**src/rtl/alu_muldiv.sv**
```systemverilog
// alu_muldiv: combinational MIPS R-type ALU plus an iterative multiply/divide
// unit that owns HI/LO. Mul/div take WIDTH iterations after the accepting
// edge. The control unit sees a start/busy/done handshake.
module alu_muldiv #(
    parameter int WIDTH = 32,               // power of two, >= 4
    parameter int SHW   = $clog2(WIDTH)     // derived; do not override
) (
    input  logic             clk,
    input  logic             reset,         // async, active low
    input  logic [WIDTH-1:0] a,
    input  logic [WIDTH-1:0] b,
    input  logic [5:0]       aluop,
    input  logic [SHW-1:0]   shamt,
    input  logic             start,
    output logic [WIDTH-1:0] result,
    output logic             zero,
    output logic             busy,
    output logic             done
);

    localparam logic [5:0] OP_SLL  = 6'b000000;
    localparam logic [5:0] OP_SRL  = 6'b000010;
    localparam logic [5:0] OP_SRA  = 6'b000011;
    localparam logic [5:0] OP_MFHI = 6'b010000;
    localparam logic [5:0] OP_MTHI = 6'b010001;
    localparam logic [5:0] OP_MFLO = 6'b010010;
    localparam logic [5:0] OP_MTLO = 6'b010011;
    localparam logic [5:0] OP_MULT = 6'b011000;
    localparam logic [5:0] OP_MULU = 6'b011001;
    localparam logic [5:0] OP_DIV  = 6'b011010;
    localparam logic [5:0] OP_DIVU = 6'b011011;
    localparam logic [5:0] OP_ADD  = 6'b100000;
    localparam logic [5:0] OP_SUB  = 6'b100010;
    localparam logic [5:0] OP_AND  = 6'b100100;
    localparam logic [5:0] OP_OR   = 6'b100101;
    localparam logic [5:0] OP_XOR  = 6'b100110;
    localparam logic [5:0] OP_NOR  = 6'b100111;
    localparam logic [5:0] OP_SLT  = 6'b101010;
    localparam logic [5:0] OP_SLTU = 6'b101011;

    localparam logic [SHW-1:0] LAST = SHW'(WIDTH - 1);

    typedef enum logic [1:0] {S_IDLE, S_MUL, S_DIV} state_t;

    // Sign/corner information captured at the accepting edge and applied
    // at the final edge.
    typedef struct packed {
        logic             neg_lo;  // negate product / quotient
        logic             neg_hi;  // negate remainder (dividend sign)
        logic             dvz;     // divide by zero
        logic [WIDTH-1:0] a_raw;   // original dividend for the dvz case
    } fix_t;

    state_t           state;
    fix_t             fix;
    logic [SHW-1:0]   cnt;
    logic [WIDTH-1:0] hi, lo;
    logic [WIDTH-1:0] acc_hi, acc_lo;   // mul: partial product / multiplier; div: remainder / quotient
    logic [WIDTH-1:0] opb;              // multiplicand or divisor magnitude

    // ---------------- combinational ALU ----------------
    logic slt, sltu;
    assign slt  = $signed(a) < $signed(b);
    assign sltu = a < b;

    // Result mux; unlisted codes (incl. mul/div/MT) give zero.
    always_comb begin
        result = '0;
        case (aluop)
            OP_ADD:  result = a + b;
            OP_SUB:  result = a - b;
            OP_AND:  result = a & b;
            OP_OR:   result = a | b;
            OP_XOR:  result = a ^ b;
            OP_NOR:  result = ~(a | b);
            OP_SLT:  result = {{(WIDTH-1){1'b0}}, slt};
            OP_SLTU: result = {{(WIDTH-1){1'b0}}, sltu};
            OP_SLL:  result = b << shamt;
            OP_SRL:  result = b >> shamt;
            OP_SRA:  result = $unsigned($signed(b) >>> shamt);
            OP_MFHI: result = hi;
            OP_MFLO: result = lo;
            default: result = '0;
        endcase
    end

    assign zero = (result == '0);

    // ---------------- operand preparation ----------------
    logic             op_signed, op_is_mul, op_is_div, sa, sb;
    logic [WIDTH-1:0] a_mag, b_mag;
    assign op_signed = (aluop == OP_MULT) || (aluop == OP_DIV);
    assign op_is_mul = (aluop == OP_MULT) || (aluop == OP_MULU);
    assign op_is_div = (aluop == OP_DIV)  || (aluop == OP_DIVU);
    assign sa        = op_signed & a[WIDTH-1];
    assign sb        = op_signed & b[WIDTH-1];
    assign a_mag     = sa ? -a : a;
    assign b_mag     = sb ? -b : b;

    // ---------------- one iteration ----------------
    logic [WIDTH:0]   mul_sum, div_sh, div_diff;
    logic             div_ok;
    logic [WIDTH-1:0] it_hi, it_lo;
    logic [2*WIDTH-1:0] prod;
    logic [WIDTH-1:0] quo, rem, fin_hi, fin_lo;

    // Shift-add step and restoring-divide step on magnitudes, then the
    // sign fix-up used only on the last iteration.
    always_comb begin
        mul_sum  = {1'b0, acc_hi} + (acc_lo[0] ? {1'b0, opb} : '0);
        div_sh   = {acc_hi, acc_lo[WIDTH-1]};
        div_diff = div_sh - {1'b0, opb};
        div_ok   = ~div_diff[WIDTH];
        if (state == S_DIV) begin
            it_hi = div_ok ? div_diff[WIDTH-1:0] : div_sh[WIDTH-1:0];
            it_lo = {acc_lo[WIDTH-2:0], div_ok};
        end else begin
            it_hi = mul_sum[WIDTH:1];
            it_lo = {mul_sum[0], acc_lo[WIDTH-1:1]};
        end
        prod = fix.neg_lo ? -{it_hi, it_lo} : {it_hi, it_lo};
        quo  = fix.neg_lo ? -it_lo : it_lo;
        rem  = fix.neg_hi ? -it_hi : it_hi;
        if (state == S_DIV) begin
            fin_hi = fix.dvz ? fix.a_raw : rem;
            fin_lo = fix.dvz ? '1 : quo;
        end else begin
            fin_hi = prod[2*WIDTH-1:WIDTH];
            fin_lo = prod[WIDTH-1:0];
        end
    end

    // Handshake FSM: accept/MT in idle, iterate WIDTH times, then commit HI/LO.
    always_ff @(posedge clk or negedge reset) begin
        if (!reset) begin
            state  <= S_IDLE;
            busy   <= 1'b0;
            done   <= 1'b0;
            cnt    <= '0;
            hi     <= '0;
            lo     <= '0;
            acc_hi <= '0;
            acc_lo <= '0;
            opb    <= '0;
            fix    <= '0;
        end else begin
            done <= 1'b0;
            case (state)
                S_IDLE: begin
                    if (start) begin
                        if (op_is_mul || op_is_div) begin
                            state      <= op_is_div ? S_DIV : S_MUL;
                            busy       <= 1'b1;
                            cnt        <= '0;
                            acc_hi     <= '0;
                            acc_lo     <= a_mag;
                            opb        <= b_mag;
                            fix.neg_lo <= sa ^ sb;
                            fix.neg_hi <= sa;
                            fix.dvz    <= op_is_div && (b == '0);
                            fix.a_raw  <= a;
                        end else if (aluop == OP_MTHI) begin
                            hi <= a;
                        end else if (aluop == OP_MTLO) begin
                            lo <= a;
                        end
                    end
                end
                default: begin
                    acc_hi <= it_hi;
                    acc_lo <= it_lo;
                    cnt    <= cnt + SHW'(1);
                    if (cnt == LAST) begin
                        hi    <= fin_hi;
                        lo    <= fin_lo;
                        state <= S_IDLE;
                        busy  <= 1'b0;
                        done  <= 1'b1;
                        cnt   <= '0;
                    end
                end
            endcase
        end
    end

endmodule

```
**config.mk**
```make
export PLATFORM = asap7
export DESIGN_NAME = alu_muldiv
export DESIGN_NICKNAME = d
export VERILOG_FILES = /design/src/rtl/alu_muldiv.sv
export SDC_FILE = /design/constraint.sdc
export NUM_CORES = 1
export LEC_CHECK = 0
export ABC_AREA = 0
export BUFFER_PORTS_ARGS = -buffer_cell BUFx2_ASAP7_75t_R
export CAP_MARGIN = 0
export CORE_ASPECT_RATIO = 1.1
export CORE_UTILIZATION = 57
export CORNER = TC
export CTS_CLUSTER_DIAMETER = 30
export DETAILED_ROUTE_END_ITERATION = 12
export MAX_ROUTING_LAYER = M5
export PLACE_DENSITY_LB_ADDON = 0.12
export SETUP_SLACK_MARGIN = 2.0
export SYNTH_ARGS = -nofsm -noshare
export SYNTH_HDL_FRONTEND = slang
export SYNTH_SLANG_ARGS = --single-unit
```
**constraint.sdc**
```tcl
# times in ps, capacitances in fF
create_clock -name clk -period 1385 [get_ports clk]
set_clock_uncertainty 20 [all_clocks]
set_input_delay 69.25 -clock clk [delete_from_list [all_inputs] [get_ports clk]]
set_output_delay 69.25 -clock clk [all_outputs]
set_load 0.5 [all_outputs]
```
[Word-level counts from Yosys, hierarchy flattened]
Cells that the tools add are included.
Cells by class
  reductions and logical operators: 15
  $add $sub $neg: 10
  equality and inequality tests: 26
  bitwise gates (word level): 8
  multipliers: 0
  order comparisons: 2
  mux-type cells: 46
  shift-type cells: 3
  divide/modulo/power cells: 0
Operators with widths (count)
  2-to-1 mux 32 bit: 29
  case mux 32 bit (13 select lines): 1
  negation 32 bit: 4
  zero test 32 bit: 2
  < comparator 32 bit: 2
  2-to-1 mux 64 bit: 1
  negation 64 bit: 1
  equality test 6 x 5 -> 1 bit (second input constant): 8
  equality test 6 bit (second input constant): 8
  adder 32 x 32 -> 33 bit: 1
  subtractor 33 x 32 -> 33 bit: 1
  adder 32 bit: 1
  AND 32 bit: 1
  NOT 32 bit: 1
  OR 32 bit: 1
  << shifter 32 x 5 -> 32 bit: 1
  >> shifter 32 x 5 -> 32 bit: 1
  >>> shifter 32 x 5 -> 32 bit: 1
  subtractor 32 bit: 1
  XOR 32 bit: 1
  2-to-1 mux 5 bit: 4
  equality test 6 x 2 -> 1 bit (second input constant): 2
  inequality test 2 bit (second input constant): 6
  2-to-1 mux 2 bit: 5
  other kinds (16): 26
Storage, ports and cells
  memories: 0
  latch bits: 0
  output and inout port bits: 35
  bits in writable memories: 0
  ROM bits: 0
  word-level logic and storage cells: 123
  register bits after elaboration: 204

[Depth between registers and ports, before layout]
Gate-level depths: netlist of run 1.
  depth after elaboration: 9
  gate-level depth with buffers: 25
  mapped depth without buffers: 20

[Least setup slack after synthesis of run 1]
Ideal clock, no wire load.
  path kind: register to register
  start: register acc_lo[0]
  end: register hi[26]
  clock period less this slack: 878.2 ps
  cell stages (with the launch flop): 25
  data arrival time: 829.6 ps
  required time: 1336.4 ps
  path buffers: 6
  setup slack: 506.8 ps
  library setup time: 28.6 ps
  path through: DFFASRHQNx1 -> BUFx2 -> BUFx2 -> BUFx2 -> BUFx2 -> BUFx2 -> BUFx2 -> OR2x2 -> FAx1 -> INVx1 -> OR4x1 -> OA21x2 -> AO31x2 -> AO21x1 -> XNOR2x2 -> NAND2x1 -> AND5x1 -> AND3x1 -> AND5x1 -> AND2x2 -> AND5x1 -> AO21x1 -> XNOR2x2 -> OA211x2 -> AOI22x1
On the way
  longest elaborated chain between the ends: 9
RTL lines
  from (decl): line 58  | logic [WIDTH-1:0] acc_hi, acc_lo;
  from (signal assigned): line 156  | acc_lo <= a_mag;
  from (signal assigned): line 171  | acc_lo <= it_lo;
  2-to-1 mux 32 bit: line 110  | mul_sum = {1'b0, acc_hi} + (acc_lo[0] ? {1'b0, opb} : '0);
  adder 32 x 32 -> 33 bit: line 110
  2-to-1 mux 32 bit: line 114  | if (state == S_DIV) begin
  negation 32 bit: line 123  | rem = fix.neg_hi ? -it_hi : it_hi;
  2-to-1 mux 32 bit: line 123
  2-to-1 mux 32 bit: line 125  | fin_hi = fix.dvz ? fix.a_raw : rem;
  2-to-1 mux 32 bit (*): line 124  | if (state == S_DIV) begin
  2-to-1 mux 32 bit (*): line 173  | if (cnt == LAST) begin
  2-to-1 mux 32 bit (*): line 148  | case (state)
  to (signal assigned): line 174  | hi <= fin_hi;
  to (decl): line 57  | logic [WIDTH-1:0] hi, lo;
Every way passes the cells marked *; elsewhere a longest branch is shown, timed or not. The select of a mux whose other input is x is not followed.
A chain may end at the register's enable or synchronous reset.

[Worst setup path after layout of run 1]
  start: input port shamt[1]
  end: output port zero
On the way
  longest elaborated chain between the ends: 3
RTL lines
  from (decl): line 13  | input logic [SHW-1:0] shamt,
  >>> shifter 32 x 5 -> 32 bit, or another cell as far along: line 80  | OP_SRA: result = $unsigned($signed(b) >>> shamt);
  case mux 32 bit (13 select lines) (*): line 69  | case (aluop)
  zero test 32 bit (*): line 87  | assign zero = (result == '0);
  to (decl): line 16  | output logic zero,
Every way passes the cells marked *; elsewhere a longest branch is shown, timed or not.

==> metrics.txt, run 1 <==
status=complete, but fails checks; failing checks=slew limit; Area Overhead vs Synth=1.40%; HP Class=primary input to async pin; vias per cell=9.64; remaining global-route overflow=0; DRT Pass-1 Iters=5; Initial Util=57.4%; H-tree lvl count=1; Yosys cell types=43; cell count after synthesis=4094; io pins=113; placed instance area=471 sq um; FF-to-FF path depth=18; slowest stage delay, CP=125 ps; PortBufs=112; Mapped Area=470 sq um; reg-to-reg slack, setup=457 ps; IR drop worst, VDD=1900 uV; clock sinks=204; die width=29.4 um; TritonCTS Buffers=14; leakage=371 nW; CP arrival=867 ps; routability cong.=0.884; RSZ-0062 raised after global routing=no; GRT Total Usage=24.8%; via count=42100; Worst Max-Slew Pin Slew=330 ps; Hold Fails Final Rpt=0; Die ar.=943 sq um; synth warn=1; CP Cell Sequence=BUFx2 > BUFx3 > INVx2 > OA211x2 > OA31x2 > NAND2x1 > AND5x1 > OA211x2 > OA211x2 > AND3x1 > AND4x1 > AND5x1 > AND4x1 > AND5x1 > AND4x1 > AND4x1 > AND4x1 > AND4x1 > BUFx2; DR WL/cell=3.58 um; Tcrit/Tclk final=69.1%; Startpoint Class=primary input; Seq. cell area=77.3 sq um; setup TNS=0 ps; slew margin rel.=-3.08%; worst hold slack=3.68 ps; post-synth top area cell=DFFASRHQNx1; pin count of the biggest net entering global routing=129; fmax=1050 MHz; HPWL Detailed=11700 um; core area=819 sq um; Slew Viols, Final=16; #FFs+latches synth=204; Avg Cell Area, Syn=0.115 sq um; post-synth top area share=16.5%; DRC viols=0; Crit Path Class=primary input to primary output; Fill cells=5003; CP dominant cell by count=AND4x1; global-route wire length before repair=22100 um; RR Endpoint=hi[26]; TritonCTS clock tree=built; vias in the first global route=34700; # rows=111; Antenna Violating Nets Remaining=0; synth cell count leaders=AO21x1 (481), BUFx2 (367), INVx1 (269); Worst Slack Setup Final=429 ps; Worst Path Required=1296 ps; PwrDens=3630 nW/um^2; Max Cap Viol=0; DIE HEIGHT=32.1 um; Final min period=956 ps; cell family with most CP delay=simple AND/OR/NAND/NOR gates; Clock Path Buffers=3; count leader, synth=AO21x1; Crit-path slowest cell=INVx2; pre-CTS WS=447 ps; top post-synthesis cells by area=DFFASRHQNx1 (16%), XNOR2x2 (9.0%), AO21x1 (9.0%); Net count, final=4168; 1st-iter DRT viols=1202; post-synthesis sequential area ratio=16.5%; area of the multi-input gates=353 sq um; Worst Path Buf+Inv=4; Root Buffer=BUFx8; worst-path fanout max=68; Top FF cell, synth=DFFASRHQNx1; FF-to-FF Start=opb[0]; async set-or-reset flop fraction in the synthesized netlist=100%; Ant. Diodes=0; Total Wirelength=15700 um; share of cells above drive strength 1=37.2%; cell area after layout=476 sq um; worst skew pair latency=88 ps; Final setup viols=0; CP Capture Type=primary output; Clock Pin Slew Worst Setup and Hold Paths=16 ps
-- worst min-delay path: cells and delay by family --
kind | cells | cell delay, ps
buffers and inverters | 4 | 62
-- through the flow --
| step | power, mW | util, % | std cells |
|---|---|---|---|
| final | 1.73 | 58.2 | 4370 |
| after global routing | 1.77 | 58.2 | 4370 |
| after CTS | 1.70 | 58.2 | 4370 |
| after detailed placement | 1.55 | 57.5 | 4343 |
| after global placement | 1.55 | 57.5 | 4343 |
| after floorplan | 1.42 | - | 4297 |
-- logic make-up after synthesis --
| kind of cell | after synthesis | share of synthesized area [%] |
|---|---|---|
| compound gates | 1403 | 33.6 |
| other cells | 1 | 0.00931 |
| buf+inv | 646 | 8.40 |
| flops | 204 | 16.5 |
| simple gates | 1404 | 27.2 |
| fa+ha+maj | 105 | 3.01 |
| xor+xnor | 331 | 11.3 |
-- final cells by class --
cell class              instances  share of cell area (%)
clock buffers                  20                    1.07
multi-input cells            3243                    74.1
clock inverters                 3                  0.0459
inverters                     269                    2.48
flip-flops and latches        204                    16.2
repair buffers                149                    2.51
well taps                     278                    1.70
tie cells                     204                    1.87
-- how the worst max path moves through the flow --
stage	start	to	slack, ps	depth (start not counted)
6_report	shamt[1]	zero	429	19
5_1_grt	shamt[1]	zero	408	19
4_1_cts	shamt[1]	zero	447	19
3_5_place_dp	shamt[1]	zero	447	19
3_3_place_gp	shamt[1]	zero	450	19
2_1_floorplan	acc_lo[0]	hi[26]	507	24
-- registers in the layout, summed over array words and instances (netlist names) --
name    count
acc_lo     32
acc_hi     32
hi         32
busy        1
opb        32
cnt         5
lo         32
state       2
done        1
fix        35
-- cells in the final DEF, fill, tap and decap left out, types with 14 or more instances in the layout --
master       count
AND4x1          78
AO21x1         481
AND2x2         258
AO22x1          20
BUFx3           28
DFFASRHQNx1    204
OA22x2          47
OAI21x1        118
AOI22x1         21
NOR2x1         184
MAJx2          100
AOI211x1        19
OR2x2          112
OA21x2         223
OA211x2        215
AO221x1         53
AOI221x1        14
OAI22x1         17
TIEHIx1        204
INVx1          267
AOI21x1         84
AO32x1          31
OR5x1           27
XNOR2x2        264
AND5x1          24
NAND2x1        200
XOR2x2          67
OR3x1          231
OR4x1           77
AND3x1         198
BUFx2          115
-- metal layers --
metal	wire length, um	global-route usage (%)	vias up
M2	4990	43.1	23600
M7	0	-	-
M5	534	3.97	0
M1	-	-	14500
M4	2000	2.78	341
M3	8140	42.0	3769
M6	0	-	0
-- power by group --
group	internal, mW	switching (mW)	leakage [nW]	total [mW]
Clock	0.0769	0.0684	8.01	0.145
Combinational	0.609	0.620	328	1.23
Sequential	0.244	0.108	35.1	0.353
-- what timing repair did --
item	in CTS	in global routing
endpoints found under the hold margin	67	0
setup buffers	0	0
hold buffers	4	0
(Power assumes the default switching activity.)
==> inputs of run 2 (changes only) <==
Settings changed: ABC_AREA 0 to 1.
Clock period 1385 ps to 950 ps, I/O delays scaled along.
==> run 2 against run 1 <==
The run still ends with slew limit unresolved. Wire length rose by 11%. Power rose by 78%. First-iteration DRC count fell by 22%. Final area rose by 12%. Sequential share of layout area fell by 1.7 points. Synthesized area rose by 9.3%. Flip-flop and latch count did not move. Utilization rose by 1.3 points. Critical path type is now register to register. Critical endpoint is now hi[26].
==> metrics.txt, run 2 <==
status=complete, but fails checks; failing checks=slew limit; Crit Path Class=register to register; PwrDens=5770 nW/um^2 (+59%); Initial Util=57.4% (about the same); CP arrival=883 ps (+16 ps); TritonCTS Buffers=13 (-1); synth warn=1 (unchanged); area of the multi-input gates=390 sq um (+11%); io pins=113 (unchanged); Crit path depth=25 (+6); max FFs per register=35 (unchanged); core area=895 sq um (+9.3%); Yosys cell types=44 (+2.3%); H-tree lvl count=1 (unchanged); leading cell type in the layout, fill and taps excluded=NOR2x1; slew margin rel.=-1.49% (+1.6 points); HPWL Detailed=14100 um (+20%); #FFs+latches synth=204 (unchanged); cell count after synthesis=4787 (+17%); Avg Cell Area, Syn=0.107 sq um (-6.6%); pin count of the biggest net entering global routing=113 (-12%); top post-synthesis cells by area=DFFASRHQNx1 (15%), NOR2x1 (11%), AOI21x1 (9.0%); fmax=1200 MHz; Ant. Diodes=0 (unchanged); Clock Pin Slew Worst Setup and Hold Paths=22 ps (+6 ps); Worst Path Buf+Inv=5 (+1); clock sinks=204 (unchanged); worst hold slack=0.101 ps (-3.58 ps); DR WL/cell=3.32 um (-7.4%); most frequent cells in the layout=NOR2x1 (628), INVx1 (541), AO21x1 (515); Crit-path slowest cell=NAND2x2; die width=30.6 um (+4.2%); leakage=415 nW (+12%); HP Class=primary input to async pin; Seq. cell area=77.3 sq um (unchanged); 1st-iter DRT viols=940 (-22%); Worst Slack Setup Final=113 ps (-315 ps); Final setup viols=0 (unchanged); async set-or-reset flop fraction in the synthesized netlist=100% (unchanged); final core occ=59.5% (+1.3 points); Slew Viols, Final=12 (-4); CP Capture Type=register; Largest Register=fix; global-route wire length before repair=24500 um (+11%); DIE HEIGHT=33.5 um (+4.2%); Fill cells=5631 (+13%); vias per cell=8.73 (-9.5%); Post-CTS Setup Inserts=0 (unchanged); Hold Fails Final Rpt=0 (unchanged); RSZ-0062 raised after global routing=no; Net count, final=5030 (+21%); routability cong.=0.851 (-3.7%); Mapped Area=513 sq um (+9.3%); Top FF cell, synth=DFFASRHQNx1; via count=45800 (+8.6%); PortBufs=112 (unchanged); Worst Max-Slew Pin Slew=325 ps (-5.10 ps); Worst Path Required=996 ps (-299 ps); Clock Path Buffers=3 (unchanged); pre-CTS WS=128 ps (-319 ps); Max Cap Viol=0 (unchanged); post-synth top area share=15.1% (-1.4 points); post-synth top area cell=DFFASRHQNx1; TritonCTS clock tree=built; count leader, synth=NOR2x1; CP dominant cell by count=OAI21x1; worst-path fanout max=23 (-66%); remaining global-route overflow=0 (unchanged); GRT Total Usage=25.8% (+0.97 points); Area Overhead vs Synth=3.67%; cell family with most CP delay=simple AND/OR/NAND/NOR gates; Antenna Violating Nets Remaining=0 (unchanged); # rows=116 (+4.5%); Root Buffer=BUFx8; Die ar.=1020 sq um (+8.6%); setup TNS=0 ps (unchanged); IR drop worst, VDD=3630 uV (+92%); FF-to-FF path depth=25 (+7); DRT Pass-1 Iters=4 (-1); slowest stage delay, CP=96 ps (-29 ps); Total Wirelength=17400 um (+11%); Tcrit/Tclk final=88.1%; vias in the first global route=38900 (+12%); synth cell count leaders=NOR2x1 (628), INVx1 (550), AO21x1 (515); share of cells above drive strength 1=21.2% (-16 points); post-synthesis sequential area ratio=15.1% (-1.4 points); total power=3.07 mW (+78%); Startpoint Class=register; DRC viols=0 (unchanged); Final min period=837 ps; worst skew pair latency=88 ps (about the same)
-- run 2: per-stage QoR --
stage	instance area, sq um	std cells
3_3_place_gp	522	5165
3_5_place_dp	522	5165
6_report	532	5244
2_1_floorplan	522	4990
5_1_grt	532	5244
4_1_cts	531	5243
-- run 2: logic make-up after synthesis --
kind of cell	count (synthesis)	synth area share, %
XOR/XNOR	210	6.58
flip-flops	204	15.1
other	1	0.00852
adder cells (fa/ha/maj)	6	0.224
buffers and inverters	828	8.85
AND/OR/NAND/NOR	1827	32.8
AO/OA/AOI/OAI	1711	36.5
-- run 2: timing repair --
item,in CTS,in global routing
hold buffers,57,0
endpoints found under the setup margin,0,0
hold endpoints to repair,147,0
-- run 2: path summary, 6_finish.rpt --
check                            endpoint  startpoint  slack [ps]
max in group asynchronous       acc_hi[2]       reset         774
worst min register to register    fix[30]     fix[30]          36
worst max register to register     hi[26]  acc_lo[31]         113
min in group clk                   opb[0]        b[0]           4
worst max-delay path               hi[26]  acc_lo[31]         113
worst min-delay path              opb[31]       reset         0.1
-- run 2: tightest hold or removal path: cells and delay by family --
kind / cells / cell delay (ps)
buffers and inverters: 5 / 85
-- run 2: per-layer routing --
| metal | wire (um) | global-route usage [%] | vias up |
|---|---|---|---|
| M6 | 0 | - | 0 |
| M5 | 977 | 6.68 | 0 |
| M2 | 5200 | 41.2 | 25300 |
| M7 | 0 | - | - |
| M3 | 9130 | 44.7 | 3890 |
| M4 | 2100 | 2.85 | 445 |
| M1 | - | - | 16100 |
-- run 2: final cells by class --
class	instances	area share, %
repair buffers	213	3.24
multi-input cells	3754	73.4
tie cells	204	1.68
inverters	557	4.63
well taps	291	1.60
clock inverters	3	0.0548
clock buffers	18	0.877
flip-flops and latches	204	14.5
-- run 2: where the power goes --
group	total, mW	internal [mW]	switching (mW)
Sequential	0.455	0.344	0.111
Combinational	2.41	0.878	1.53
Clock	0.204	0.104	0.0998
==> inputs of run 3 (changes only) <==
Settings changed: ABC_AREA 1 to unset.
==> run 3 against run 2 <==
The flow still finishes with violations (slew limit). Critical path depth fell by 6. Worst hold slack better by 3.3 ps. Combinational power shrank 24%. Critical path type unchanged. Fmax rose by 0.22%. Via count fell by 7.8%. Sequential share of layout area is 1.5 points higher. Power is 17% lower. Die area fell by 8.0%.
==> metrics.txt, run 3 (synthesis results as in run 1) <==
status=complete, but fails checks; failing checks=slew limit; Antenna Violating Nets Remaining=0 (unchanged); leakage=379 nW (-8.8%); pin count of the biggest net entering global routing=129 (+14%); Max Cap Viol=0 (unchanged); Root Buffer=BUFx8; CP arrival=871 ps (-11 ps); worst skew pair latency=87 ps (about the same); HPWL Detailed=12000 um (-15%); FF-to-FF path depth=19 (-24%); Crit-path slowest cell=DFFASRHQNx1; leading cell type in the layout, fill and taps excluded=AO21x1; most frequent cells in the layout=AO21x1 (481), INVx1 (267), XNOR2x2 (264); DRC viols=0 (unchanged); CP Capture Type=register; Slew Viols, Final=19 (+7); Total Wirelength=15800 um (-9.2%); area of the multi-input gates=353 sq um (-9.6%); Worst setup startpoint=opb[0]; Ant. Diodes=0 (unchanged); worst-path fanout max=21 (-8.7%); setup TNS=0 ps (unchanged); Fill cells=4886 (-13%); Startpoint Class=register; Die ar.=943 sq um (-8.0%); Crit Path Class=register to register; clock sinks=204 (unchanged); DIE HEIGHT=32.1 um (-4.1%); Post-CTS Setup Inserts=0 (unchanged); GRT Total Usage=25.1% (-0.64 points); Worst Path Buf+Inv=2 (-3); slowest stage delay, CP=81 ps (-15 ps); TritonCTS clock tree=built; 1st-iter DRT viols=1231 (+31%); H-tree lvl count=1 (unchanged); TritonCTS Buffers=14 (+1); RSZ-0062 raised after global routing=no; M3 Wirelength=8130 um (-11%); Hold Fails Final Rpt=0 (unchanged); via count=42200 (-7.8%); slew margin rel.=-3.79% (-2.3 points); routability cong.=0.784 (-7.9%); Net count, final=4239 (-16%); highest routing layer actually used=M5; Worst Path Required=987 ps (-10 ps); Tcrit/Tclk final=87.9% (-0.19 points); CP Cell Sequence=INVx1 > AND2x2 > FAx1 > MAJx2 > OA21x2 > AO21x1 > AO221x1 > AOI211x1 > BUFx3 > XNOR2x2 > AND3x1 > OA211x2 > AND4x1 > AND2x2 > AND5x1 > AO21x1 > XNOR2x2 > OA211x2 > AOI22x1; vias per cell=9.51 (+8.9%); Clock Pin Slew Worst Setup and Hold Paths=17 ps (-5 ps); remaining global-route overflow=0 (unchanged); Initial Util=57.4% (about the same); Worst Max-Slew Pin Slew=332 ps (+7.38 ps); M2 Routed Length=4890 um (-6.0%); max FFs per register=35 (unchanged); vias in the first global route=35500 (-8.7%); PortBufs=112 (unchanged); fmax=1200 MHz (+0.22%); reg-to-reg slack, setup=115 ps (+2 ps); DRT Pass-1 Iters=4 (unchanged); # rows=111 (-4.3%); final core occ=58.9% (-0.57 points); die width=29.4 um (-4.0%); HP Class=primary input to async pin; Final setup viols=0 (unchanged); Clock Path Buffers=3 (unchanged); M4 wire len=2080 um (-0.90%); cts hold-fix bufs=46 (-19%); PwrDens=5250 nW/um^2 (-8.9%); Area Overhead vs Synth=2.68%; Largest Register=fix; Final min period=835 ps (-1.81 ps); Seq. cell area=77.3 sq um (unchanged); FF-to-FF Start=opb[0]; DR WL/cell=3.56 um (+7.2%); core area=819 sq um (-8.5%); share of cells above drive strength 1=38.2% (+17 points); global-route wire length before repair=22400 um (-8.5%); io pins=113 (unchanged); IR drop worst, VDD=5770 uV (+59%); RR Endpoint=hi[26]; cell family with most CP delay=compound AO/OA/AOI/OAI gates
## run 3: metal layers
layer  track usage (%)  vias up
M1                   -    14600
M2                41.3    23500
M3                42.4     3715
M4                4.53      440
M5                5.01        0
M6                   -        0
M7                   -        -
## run 3: worst max path at each step
stage / cells after the start / endpoint
floorplan: 24 / hi[26]
global placement: 19 / hi[26]
detailed placement: 19 / hi[26]
CTS: 19 / hi[26]
global route: 19 / hi[26]
finish: 19 / hi[26]
## run 3: where the power goes
| part | switching, mW | internal [mW] | total (mW) |
|---|---|---|---|
| clock network | 0.0996 | 0.110 | 0.210 |
| registers | 0.141 | 0.356 | 0.497 |
| logic | 0.929 | 0.898 | 1.83 |
## run 3: cell type report
class	instances	share of cell area [%]
sequential	204	16.0
multi-input combinational	3243	73.2
clock inverter	2	0.0333
inverter	269	2.45
clock buffer	19	1.03
timing repair buffer	220	3.76
tap	278	1.68
tie	204	1.85
## run 3: worst min-delay path: cells and delay by family
| family | cells | cell delay [ps] |
|---|---|---|
| buffers and inverters | 5 | 92 |
## run 3: metrics by stage
stage	std cells	hold WS (ps)	power (mW)	setup WS, ps	cell area (sq um)
after CTS	4438	0.155	2.49	124	482
after floorplan	4297	6.34	2.07	71.8	479
after detailed placement	4371	28.1	2.28	136	473
after global routing	4439	3.48	2.59	95.2	482
final	4439	3.44	2.53	115	482
after global placement	4371	28.2	2.28	146	473
